[config.mk]
export PLATFORM = asap7
export DESIGN_NAME = plru_set_array
export DESIGN_NICKNAME = d
export VERILOG_FILES = /design/src/rtl/plru_set_array.sv
export SDC_FILE = /design/constraint.sdc
export NUM_CORES = 1
export LEC_CHECK = 0
export ABC_AREA = 1
export CAP_MARGIN = 20
export CORE_MARGIN = 2.5
export CORE_UTILIZATION = 40
export CORNER = BC
export CTS_BUF_LIST = BUFx8_ASAP7_75t_R
export DETAILED_ROUTE_END_ITERATION = 16
export DONT_BUFFER_PORTS = 1
export GPL_ROUTABILITY_DRIVEN = 0
export MAX_ROUTING_LAYER = M5
export PLACE_DENSITY = 0.65
export SYNTH_ARGS = -nofsm -noshare
export SYNTH_HDL_FRONTEND = slang
export SYNTH_SLANG_ARGS = --single-unit
[constraint.sdc]
# times in ps, capacitances in fF
create_clock -name CLK -period 580 [get_ports CLK]
set_clock_uncertainty 5 [all_clocks]
set_input_delay 87 -clock CLK [delete_from_list [all_inputs] [get_ports CLK]]
set_output_delay 87 -clock CLK [all_outputs]
set_load 0.5 [all_outputs]
[src/rtl/plru_set_array.sv]
// rtl/plru_set_array.sv - tree-PLRU state array shared by a fill (victim) port and a touch (hit) port,
// with a sweep FSM that returns every set to the all-zero encoding.

module plru_updater #(
  parameter int NUM_ENTRIES     = 8,
  parameter int LOG_NUM_ENTRIES = $clog2(NUM_ENTRIES)
) (
  input  logic [NUM_ENTRIES-2:0]     plru_in,
  input  logic                       update_valid,
  input  logic [LOG_NUM_ENTRIES-1:0] update_way,
  output logic [NUM_ENTRIES-2:0]     plru_out
);
  // Level l holds 2^l nodes starting at 2^l-1, indexed by the way's low l bits;
  // each node decides way bit l. Marking MRU points every node on the path away.
  always_comb begin
    plru_out = plru_in;
    if (update_valid) begin
      for (int l = 0; l < LOG_NUM_ENTRIES; l++) begin
        plru_out[LOG_NUM_ENTRIES'((1 << l) - 1) + (update_way & LOG_NUM_ENTRIES'((1 << l) - 1))] = ~update_way[l];
      end
    end
  end
endmodule

module plru_set_array #(
  parameter int NUM_SETS        = 16,
  parameter int LOG_NUM_SETS    = $clog2(NUM_SETS),
  parameter int NUM_ENTRIES     = 8,
  parameter int LOG_NUM_ENTRIES = $clog2(NUM_ENTRIES)
) (
  input  logic                       CLK,
  input  logic                       nRST,
  input  logic                       fill_req_valid,
  input  logic [LOG_NUM_SETS-1:0]    fill_req_set,
  output logic                       fill_req_ready,
  output logic                       fill_resp_valid,
  output logic [LOG_NUM_ENTRIES-1:0] fill_resp_way,
  input  logic                       touch_valid,
  input  logic [LOG_NUM_SETS-1:0]    touch_set,
  input  logic [LOG_NUM_ENTRIES-1:0] touch_way,
  input  logic                       clear_req,
  output logic                       clear_busy
);
  localparam int W = NUM_ENTRIES - 1;

  typedef enum logic {IDLE, CLEAR} state_t;

  state_t                      state;
  logic [LOG_NUM_SETS-1:0]     clr_cnt;
  logic [W-1:0]                plru [NUM_SETS];

  logic                        fill_fire;
  logic                        touch_fire;
  logic                        same_set;
  logic [W-1:0]                touch_in;
  logic [W-1:0]                touch_out;
  logic [W-1:0]                new_in;
  logic [W-1:0]                new_out;
  logic [LOG_NUM_ENTRIES-1:0]  victim;

  function automatic logic [LOG_NUM_ENTRIES-1:0] find_victim(input logic [W-1:0] v);
    logic [LOG_NUM_ENTRIES-1:0] way;
    way = '0;
    for (int l = 0; l < LOG_NUM_ENTRIES; l++) begin
      way[l] = v[LOG_NUM_ENTRIES'((1 << l) - 1) + (way & LOG_NUM_ENTRIES'((1 << l) - 1))];
    end
    return way;
  endfunction

  assign fill_fire  = fill_req_valid && fill_req_ready;
  assign touch_fire = touch_valid && (state == IDLE);
  assign same_set   = fill_fire && touch_fire && (fill_req_set == touch_set);

  // A same-set touch feeds the fill stage so the victim comes from the post-touch vector.
  assign touch_in = plru[touch_set];
  assign new_in   = same_set ? touch_out : plru[fill_req_set];
  assign victim   = find_victim(new_in);

  plru_updater #(.NUM_ENTRIES(NUM_ENTRIES), .LOG_NUM_ENTRIES(LOG_NUM_ENTRIES)) u_touch (
    .plru_in      (touch_in),
    .update_valid (touch_fire),
    .update_way   (touch_way),
    .plru_out     (touch_out)
  );

  plru_updater #(.NUM_ENTRIES(NUM_ENTRIES), .LOG_NUM_ENTRIES(LOG_NUM_ENTRIES)) u_new (
    .plru_in      (new_in),
    .update_valid (fill_fire),
    .update_way   (victim),
    .plru_out     (new_out)
  );

  always_ff @(posedge CLK or negedge nRST) begin
    if (!nRST) begin
      state           <= IDLE;
      clr_cnt         <= '0;
      fill_req_ready  <= 1'b1;
      fill_resp_valid <= 1'b0;
      fill_resp_way   <= '0;
      clear_busy      <= 1'b0;
      for (int s = 0; s < NUM_SETS; s++) plru[s] <= '0;
    end else begin
      fill_resp_valid <= 1'b0;
      case (state)
        IDLE: begin
          if (touch_fire && !same_set) plru[touch_set] <= touch_out;
          if (fill_fire) begin
            plru[fill_req_set] <= new_out;
            fill_resp_valid    <= 1'b1;
            fill_resp_way      <= victim;
          end
          if (clear_req) begin
            state          <= CLEAR;
            clear_busy     <= 1'b1;
            fill_req_ready <= 1'b0;
          end
        end
        CLEAR: begin
          plru[clr_cnt] <= '0;
          clr_cnt       <= clr_cnt + 1'b1;
          if (clr_cnt == LOG_NUM_SETS'(NUM_SETS - 1)) begin
            state          <= IDLE;
            clear_busy     <= 1'b0;
            fill_req_ready <= 1'b1;
          end
        end
        default: state <= IDLE;
      endcase
    end
  end
endmodule

# Word-level counts from Yosys, hierarchy flattened
# Cells that the tools add are included.
[classes] add_sub_neg=5 order_cmp=14 eq_ne=4 muxes=48 bitwise_logic=12 n_reduce_logical=15
[op_table] operator="$mux W112" n=3
[op_table] operator="$bwmux W112" n=2
[op_table] operator="$pmux W112 S2" n=1
[op_table] operator="$and A112 B112 Y112" n=1
[op_table] operator="$not A112 Y112" n=1
[op_table] operator="$demux W7 S4" n=3
[op_table] operator="$mux W7" n=10
[op_table] operator="$bmux W7 S4" n=2
[op_table] operator="$bwmux W7" n=4
[op_table] operator="$lt A3 B4 Y1 const B" n=4
[op_table] operator="$ge A5 B5 Y1 const B" n=3
[op_table] operator="$lt A5 B1 Y1 const B" n=3
[op_table] operator="$not A4 Y5" n=3
[op_table] operator="$mux W1" n=14
[op_table] operator="$demux W1 S3" n=4
[op_table] operator="$ge A3 B1 Y1 const B" n=4
[op_table] operator="$logic_and A1 B1 Y1" n=12
[op_table] operator="$not A1 Y1" n=7
[op_table] operator="$add A2 B2 Y3 const A" n=2
[op_table] operator="$bmux W1 S3" n=2
[op_table] operator="$pmux W1 S2" n=3
[op_table] operator="$add A1 B1 Y2 const A" n=2
[op_table] operator="$add A4 B1 Y4 const B" n=1
[op_table] operator="$eq A4 B4 Y1" n=1
[op_table] operator="other kinds (5)" n=6
[word_totals] reg_bits=123 in_bits=16 output_inout_bits=6

# Logic depth before layout (Yosys ltp)
# Gate-level depths: netlist of run 1.
[logic_depth] word_depth=22 ltp_mapped=17 depth_no_buf=14

# Hierarchy
# Synthesis of run 1 repeated with hierarchy kept, for this count alone.
[hier_totals] hier_cells=1454 hier_area_um2=171.184
[modules_own_cells] mod="plru_set_array" n_inst=1 cells_each=1402 area_per_inst_um2=165.468 seq_area_each_um2=46.627
[modules_own_cells] mod="plru_updater" n_inst=2 cells_each=26 area_per_inst_um2=2.858 seq_area_each_um2=0.000

# Worst setup path after synthesis of run 1
# No wires, ideal clock.
[synth_timing] path_type="in2reg" start="input touch_set[3]" end="register plru[101] (netlist name)" arrival_time_ps=335.6 t_required_ps=559.9 path_slack_ps=224.3 stages=15 path_buffers=2 path_cell_list="BUFx3 XOR2x2 NOR2x2 NAND2x2 INVx2 NAND2x2 INVx5 AOI21x1 NAND2x1 NAND2x1 NOR2x2 OAI21x1 BUFx6f AOI21x1 OAI21x1"
[synth_between] elab_chain_len=20 word_cells_on_any_way=44 cone_classes="2 x add/sub; 6 x order compare; 1 x eq/ne; 26 x mux; 3 x bitwise; 6 x reduce/logical"
[synth_rtl] element="start: declaration" line_no="39" text="input logic [LOG_NUM_SETS-1:0] touch_set,"
[synth_rtl] element="$not A4 Y5 (implied by the code)" line_no="75, 106"
[synth_rtl] element="$bmux W7 S4" line_no="75" text="assign touch_in = plru[touch_set];"
[synth_rtl] element="$mux W7 (implied by the code) (2 in a row)" line_no="75"
[synth_rtl] element="$bwmux W7 (2 in a row)" line_no="19" text="plru_out[LOG_NUM_ENTRIES'((1 << l) - 1) + (update_way & LOG_NUM_ENTRIES'((1 << l) - 1))] = ~update_way[l];"
[synth_rtl] element="$mux W7" line_no="17" text="if (update_valid) begin"
[synth_rtl] element="$mux W7" line_no="76" text="assign new_in = same_set ? touch_out : plru[fill_req_set];"
[synth_rtl] element="$bmux W1 S3" line_no="65" text="way[l] = v[LOG_NUM_ENTRIES'((1 << l) - 1) + (way & LOG_NUM_ENTRIES'((1 << l) - 1))];"
[synth_rtl] element="$mux W1 (implied by the code)" line_no="65"
[synth_rtl] element="[2 not listed]"
[synth_rtl] element="$logic_and A1 B1 Y1 (implied by the code)" line_no="19"
[synth_rtl] element="$mux W1 (implied by the code)" line_no="19"
[synth_rtl] element="$demux W1 S3" line_no="19"
[synth_rtl] element="$bwmux W7" line_no="19"
[synth_rtl] element="$mux W7" line_no="17"
[synth_rtl] element="$bwmux W112" line_no="108" text="plru[fill_req_set] <= new_out;"
[synth_rtl] element="$mux W112 *" line_no="107" text="if (fill_fire) begin"
[synth_rtl] element="$pmux W112 S2 *" line_no="104" text="case (state)"
[synth_rtl] element="end signal: indexed assignment" line_no="106" text="if (touch_fire && !same_set) plru[touch_set] <= touch_out;"
[synth_rtl] element="end signal: indexed assignment" line_no="108"
[synth_rtl] element="end: declaration" line_no="50" text="logic [W-1:0] plru [NUM_SETS];"
# Every way passes the cells marked *; elsewhere a longest branch is shown, timed or not. The select of a mux whose other input is x is not followed.
# A chain may end at the register's enable or synchronous reset.

# Final worst setup path of run 1
[layout_timing] start="input touch_set[0]" end="register plru[47] (netlist name)"
# The elaborated chain is that of the path after synthesis.

==> results_dict.tcl, run 1 <==
set metrics [dict create \
    drv_slew 0 \
    maxCapViolations 0 \
    cts_resized 0 \
    routed_wl_um 5330 \
    p_clk_frac 0.156 \
    p_seq_frac 0.288 \
    nFillCells 2173 \
    seq_area_sq_um 46.6 \
    path_common_cell "OAI21x1" \
    min_period_ps 419 \
    nets 1573 \
    dieArea_sq_um 667 \
    drt_iter0_drc 306 \
    dpl-instance-area_sq_um 178 \
    synthSimpleGateAreaFrac 0.225 \
    cts_buffer_depth 2 \
    routed-wl-m4_um 777 \
    grt_overflow 0 \
    synth_top_area_share 0.269 \
    globalRouteTotalUtil 0.122 \
    h-tree-depth 4 \
    worstMarginPinSlew_ps 221 \
    slowest_stage "OAI21x1" \
    m3WireLength_um 2580 \
    switching_share 0.506 \
    crit_path_end_kind "register" \
    combPwrFrac 0.556 \
    synthDistinctLibCells 30 \
    cp_max_fo 46 \
    ys_seq_area_frac 0.269 \
    p_switching_uw 987 \
    outcome "finished, final reports clean" \
    synth_xor_area_frac 0.00857 \
    grt_max_degree 124 \
    viasPerCell 8.42 \
    relSlewSlack 0.308 \
    rsz0062_at_grt "false" \
    hold_path_class "in2async" \
    synth_area_per_cell_sq_um 0.117 \
    netlist_top_cells_area "DFFASRHQNx1 (27%), AO21x1 (11%), OAI21x1 (10%), NAND2x1 (9.5%), NOR2x1 (7.0%)" \
    netlist_top_cells_count "AO21x1 (223), INVx1 (188), NAND2x1 (188)" \
    synth_top_area_cell "DFFASRHQNx1" \
    crit_required_ps 610 \
    yosys_warnings 1 \
    max_freq_ghz 2.38 \
    cts_made_buffers 17 \
    clock-root-buffer "BUFx8" \
    synthArstFlopShare 1.00 \
    highest_layer "M5" \
    cp_cell_sequence "INVx2 -> NAND2x2 -> INVx1 -> AO22x1 -> OAI21x1 -> NAND2x1 -> OAI21x1 -> AOI21x1 -> NAND2x2 -> NAND2x2 -> OAI21x1 -> AOI21x1 -> OAI21x1" \
    power_density_nw_per_um2 10700 \
    syn2layout_area_growth_pct 5.07 \
    vias 14500 \
    wl_per_cell_um 3.10 \
    wl_m2_um 1880 \
    clock_sinks 123 \
    hpwl_um 3700 \
    grt_pass1_vias 12400 \
    final_hold_viol_count 0 \
    n_antenna_cell 0 \
    path_class "in2reg" \
    ys_ff_latch 123 \
    core_sq_um 426 \
    fin_crit_sh 0.723 \
    irDropWorstVdd_uv 4000 \
    path_clk_slew_ps 11 \
    critPathMaxStageDelay_ps 76 \
    synth_compound_area_frac 0.412 \
    tns_ps 0 \
    yosysMostFrequentCell "AO21x1" \
    synth_area_sq_um 174 \
    drive_gt1_frac 0.0981 \
    cts_tree "done" \
    whs_ps 23.7 \
    multi_input_area_sq_um 112 \
    synthAdderAreaFrac 0 \
    arrival_ps 449 \
    dieHeight_um 25.8 \
    io_buffer_count 0 \
    netlist_instances 1478 \
    p_int_uw 964 \
    start_util 0.408 \
    p_leak_uw 0.101 \
    rows 76 \
    yosys_most_used_dff "DFFASRHQNx1" \
    cts_setup_buffers 0 \
    start_kind "primary input" \
    dieWidth_um 25.8 \
    clock_latency_ps 52 \
    pin_count 22 \
    drc 0 \
    synth_comb_area_leader "compound AO/OA/AOI/OAI gates" \
    grt_first_pass_wirelength_um 7690 \
    ant_nets 0 \
    setup_viol 0 \
    fin_area_sq_um 182 \
    cts-hold-fix-buffers 0 \
    firstDrtPassIters 5 \
]
==> critical path, delay by kind of cell <==
kind | cells | cell delay (ps)
and+or+nand+nor | 4 | 82
AOI/OAI and AO/OA | 7 | 173
buffers and inverters | 2 | 79
==> final timing paths <==
| kind | start | endpoint | slack [ps] | cells after the start |
|---|---|---|---|---|
| setup / recovery | touch_set[0] | plru[47] | 161 | 13 |
| hold / removal | nRST | plru[77] | 24 | 0 |
| setup reg to reg | fill_req_ready | plru[89] | 164 | 11 |
| hold reg to reg | fill_resp_way[1] | fill_resp_way[1] | 33 | 1 |
| max in group asynchronous | nRST | fill_req_ready | 448 | 0 |
| min in group CLK | fill_resp_way[1] | fill_resp_way[1] | 33 | 1 |
==> kinds of logic (layout without fill, tap and decap cells) <==
family	count (synthesis)	in the layout
other	1	123
and+or+nand+nor	430	430
xor gates and xnor gates	9	9
AOI/OAI and AO/OA	647	647
buffers and inverters	268	238
DFF	123	123
==> power by group through the flow <==
stage                     clock (uW)  combinational [uW]  sequential (uW)
final                            304                1090              562
after global routing             315                1120              567
after CTS                        305                1070              559
after detailed placement           0                1070              562
after global placement             0                1060              563
after floorplan                    0                 956              527
==> placed cells by master, fill, tap and decap left out, types with 51 or more instances in the layout <==
master and instances:
AOI21x1 99, NOR2x1 138, AO21x1 223, INVx1 192
TIEHIx1 123, DFFASRHQNx1 123, OA21x2 51, OAI22x1 68
OAI21x1 151, NAND2x1 188
==> metrics by stage <==
| stage | util | worst slack, ps | power [uW] | std cells |
|---|---|---|---|---|
| after floorplan | - | 224 | 1480 | 1600 |
| after global placement | 0.418 | 125 | 1620 | 1690 |
| after detailed placement | 0.418 | 118 | 1630 | 1690 |
| after CTS | 0.428 | 171 | 1930 | 1722 |
| after global routing | 0.428 | 151 | 2000 | 1722 |
| final | 0.428 | 161 | 1950 | 1722 |
==> flip-flops by register name, summed over array words and instances (netlist names) <==
name / cells
fill_resp_way: 3
plru: 112
fill_req_ready: 1
clr_cnt: 4
clear_busy: 1
fill_resp_valid: 1
state: 1
==> layer usage <==
metal / global-route usage / vias to the layer above
M1: - / 5032
M2: 0.216 / 8203
M3: 0.186 / 1177
M4: 0.0374 / 80
M5: 0.0140 / 0
M6: - / 0
M7: - / -
==> area by class of cell <==
type                    instances  share of cell area
clock buffers                  21              0.0202
tie cells                     123              0.0295
multi-input cells            1086               0.614
flip-flops and latches        123               0.256
repair buffers                  8             0.00384
well taps                     152              0.0243
clock inverters                11             0.00352
inverters                     198              0.0485
No activity file was read; power rests on OpenSTA's default activity.
==> run 2: changes to the inputs <==
--- a/config.mk
+++ b/config.mk
@@ -5,7 +5,7 @@
 export SDC_FILE = /design/constraint.sdc
 export NUM_CORES = 1
 export LEC_CHECK = 0
-export ABC_AREA = 1
+export ABC_AREA = 0
 export CAP_MARGIN = 20
 export CORE_MARGIN = 2.5
 export CORE_UTILIZATION = 40
==> constraint.sdc (replaced) <==
# times in ps, capacitances in fF
create_clock -name CLK -period 420 [get_ports CLK]
set_clock_uncertainty 5 [all_clocks]
set_input_delay 63 -clock CLK [delete_from_list [all_inputs] [get_ports CLK]]
set_output_delay 63 -clock CLK [all_outputs]
set_load 0.5 [all_outputs]
==> results_dict.tcl, run 2 <==
set metrics [dict create \
    outcome "finished with violations" \
    violations "slew limit, setup timing" \
    cts_setup_buffers 0 \
    ys_ff_latch 123 \
    grt_overflow 0 \
    synth_area_per_cell_sq_um 0.119 \
    globalRouteTotalUtil 0.120 \
    core_sq_um 402 \
    vias 14300 \
    start_util 0.406 \
    start_kind "primary input" \
    crit_required_ps 457 \
    setup_viol 6 \
    n_antenna_cell 0 \
    reg2reg_to "plru[39]" \
    r2r_start "state" \
    drive_gt1_frac 0.239 \
    min_period_ps 424 \
    top_register "plru" \
    grt_max_degree 124 \
    multi_input_area_sq_um 101 \
    netlist_top_cells_count "AO21x1 (219), NAND2x1 (159), INVx1 (126)" \
    arrival_ps 461 \
    dieWidth_um 25.2 \
    io_buffer_count 0 \
    drt_iter0_drc 520 \
    final_cell_mix "AO21x1 (219), NAND2x1 (159), INVx1 (128), DFFASRHQNx1 (123), TIEHIx1 (123)" \
    irDropWorstVdd_uv 5130 \
    syn2layout_area_growth_pct 3.10 \
    synth_top_area_share 0.285 \
    rows 74 \
    cts_tree "done" \
    cts_resized 0 \
    ys_seq_area_frac 0.285 \
    dieHeight_um 25.2 \
    grt_pass1_vias 11600 \
    synth_top_area_cell "DFFASRHQNx1" \
    crit_path_end_kind "register" \
    wl_per_cell_um 3.26 \
    ant_nets 0 \
    m3WireLength_um 2460 \
    drc 0 \
    clock-root-buffer "BUFx8" \
    dieArea_sq_um 636 \
    dp_slack_ps 59.1 \
    synth_area_sq_um 164 \
    cts_buffer_depth 2 \
    cp_max_fo 116 \
    routed-wl-m4_um 821 \
    largest_reg_flops 112 \
    synthDistinctLibCells 43 \
    fin_area_sq_um 169 \
    maxCapViolations 0 \
    routed_wl_um 5130 \
    max_freq_ghz 2.36 \
    layout_setup_ws_ps -3.50 \
    clock_latency_ps 51 \
    nets 1437 \
    reg2reg_depth 9 \
    pin_count 22 \
    power_density_nw_per_um2 14700 \
    viasPerCell 9.07 \
    rsz0062_at_grt "false" \
    clock_sinks 123 \
    synthArstFlopShare 1.00 \
    grt_first_pass_wirelength_um 7320 \
    tns_ps -9.69 \
    path_clk_slew_ps 13 \
    firstDrtPassIters 5 \
    yosys_most_used_dff "DFFASRHQNx1" \
    seq_area_sq_um 46.6 \
    final_hold_viol_count 0 \
    nFillCells 2067 \
    path_class "in2reg" \
    relSlewSlack -0.144 \
    cts_made_buffers 17 \
    p_leak_uw 0.0986 \
    drv_slew 66 \
    ff2ff_setup_slack_ps 63 \
    hpwl_um 3480 \
    fin_crit_sh 1.01 \
    reg_top3 "plru: 112 flops, clr_cnt: 4 flops, fill_resp_way: 3 flops" \
    h-tree-depth 4 \
    worstMarginPinSlew_ps 366 \
    yosysMostFrequentCell "AO21x1" \
    yosys_warnings 1 \
    dpl-instance-area_sq_um 165 \
    wl_m2_um 1750 \
    hold_path_class "in2async" \
    netlist_instances 1378 \
    netlist_top_cells_area "DFFASRHQNx1 (29%), AO21x1 (12%), NAND2x1 (8.5%), OA211x2 (8.3%), OA21x2 (4.4%)" \
    layout_commonest_cell "AO21x1" \
]
[run 2: changes by cell type in the layout (fill, tap and decap cells not counted), moves of 24 or more]
cell     change
AND2x2      +37
AO22x1      -24
AO32x1      +48
AOI21x1     -84
INVx1       -64
NAND2x1     -29
NOR2x1      -76
OA211x2    +117
OAI21x1     -92
OAI22x1     -67
OR3x1       +55
[run 2: where the power goes]
group | switching (uW) | leakage [uW] | internal, uW
Clock | 172 | 0.00309 | 208
Sequential | 184 | 0.0128 | 554
Combinational | 743 | 0.0827 | 613
Total | 1100 | 0.0986 | 1380
[run 2: layout make-up]
class	count	share of cell area
Clock buffer	19	0.0197
Tie cell	123	0.0319
Multi-Input combinational cell	1013	0.602
Clock inverter	7	0.00225
Timing Repair Buffer	14	0.00822
Sequential cell	123	0.277
Tap cell	148	0.0256
Inverter	129	0.0337
[run 2: critical path: stages]
cell and delay, ps:
OA211x2 76, OA21x2 21, OR4x1 28, AO32x1 42, XNOR2x2 58, AO221x1 41, OAI21x1 9
[run 2: per-layer routing]
layer  part of all wire  global-route usage
M7                    0                   -
M6                    0                   -
M5                0.019              0.0164
M4                 0.16              0.0352
M3                 0.48               0.182
M2                 0.34               0.215
[run 2: how the worst max path moves through the flow]
| stage | from | end | slack, ps | depth (start not counted) |
|---|---|---|---|---|
| global route | state | plru[39] | 60 | 9 |
| global placement | touch_set[0] | plru[29] | 66 | 8 |
| finish | touch_set[0] | plru[43] | -4 | 7 |
| CTS | state | plru[39] | 71 | 9 |
| floorplan | touch_set[3] | plru[109] | 104 | 10 |
| detailed placement | touch_set[0] | plru[85] | 59 | 8 |
[run 2: kinds of logic (layout without fill, tap and decap cells)]
kind of cell	count (synthesis)	in the layout	synth area share
other	1	123	0.000267
buffers and inverters	241	169	0.0939
xor gates and xnor gates	9	9	0.00883
AOI/OAI and AO/OA	577	577	0.378
and+or+nand+nor	427	427	0.234
DFF	123	123	0.285
[run 2: what timing repair did]
item / 4_1_cts / 5_1_grt
hold endpoints to repair: 0 / 2
setup endpoints to repair: 0 / 0
hold buffers: 0 / 1
[run 2: metrics by stage]
step | util | power [uW] | hold slack, ps | instances
detailed placement | 0.410 | 2060 | 36.1 | 1549
finish | 0.419 | 2470 | 1.49 | 1576
global placement | 0.409 | 2050 | 36.3 | 1548
global route | 0.419 | 2530 | 4.70 | 1576
CTS | 0.419 | 2440 | 1.15 | 1575
floorplan | - | 1910 | 32.2 | 1500
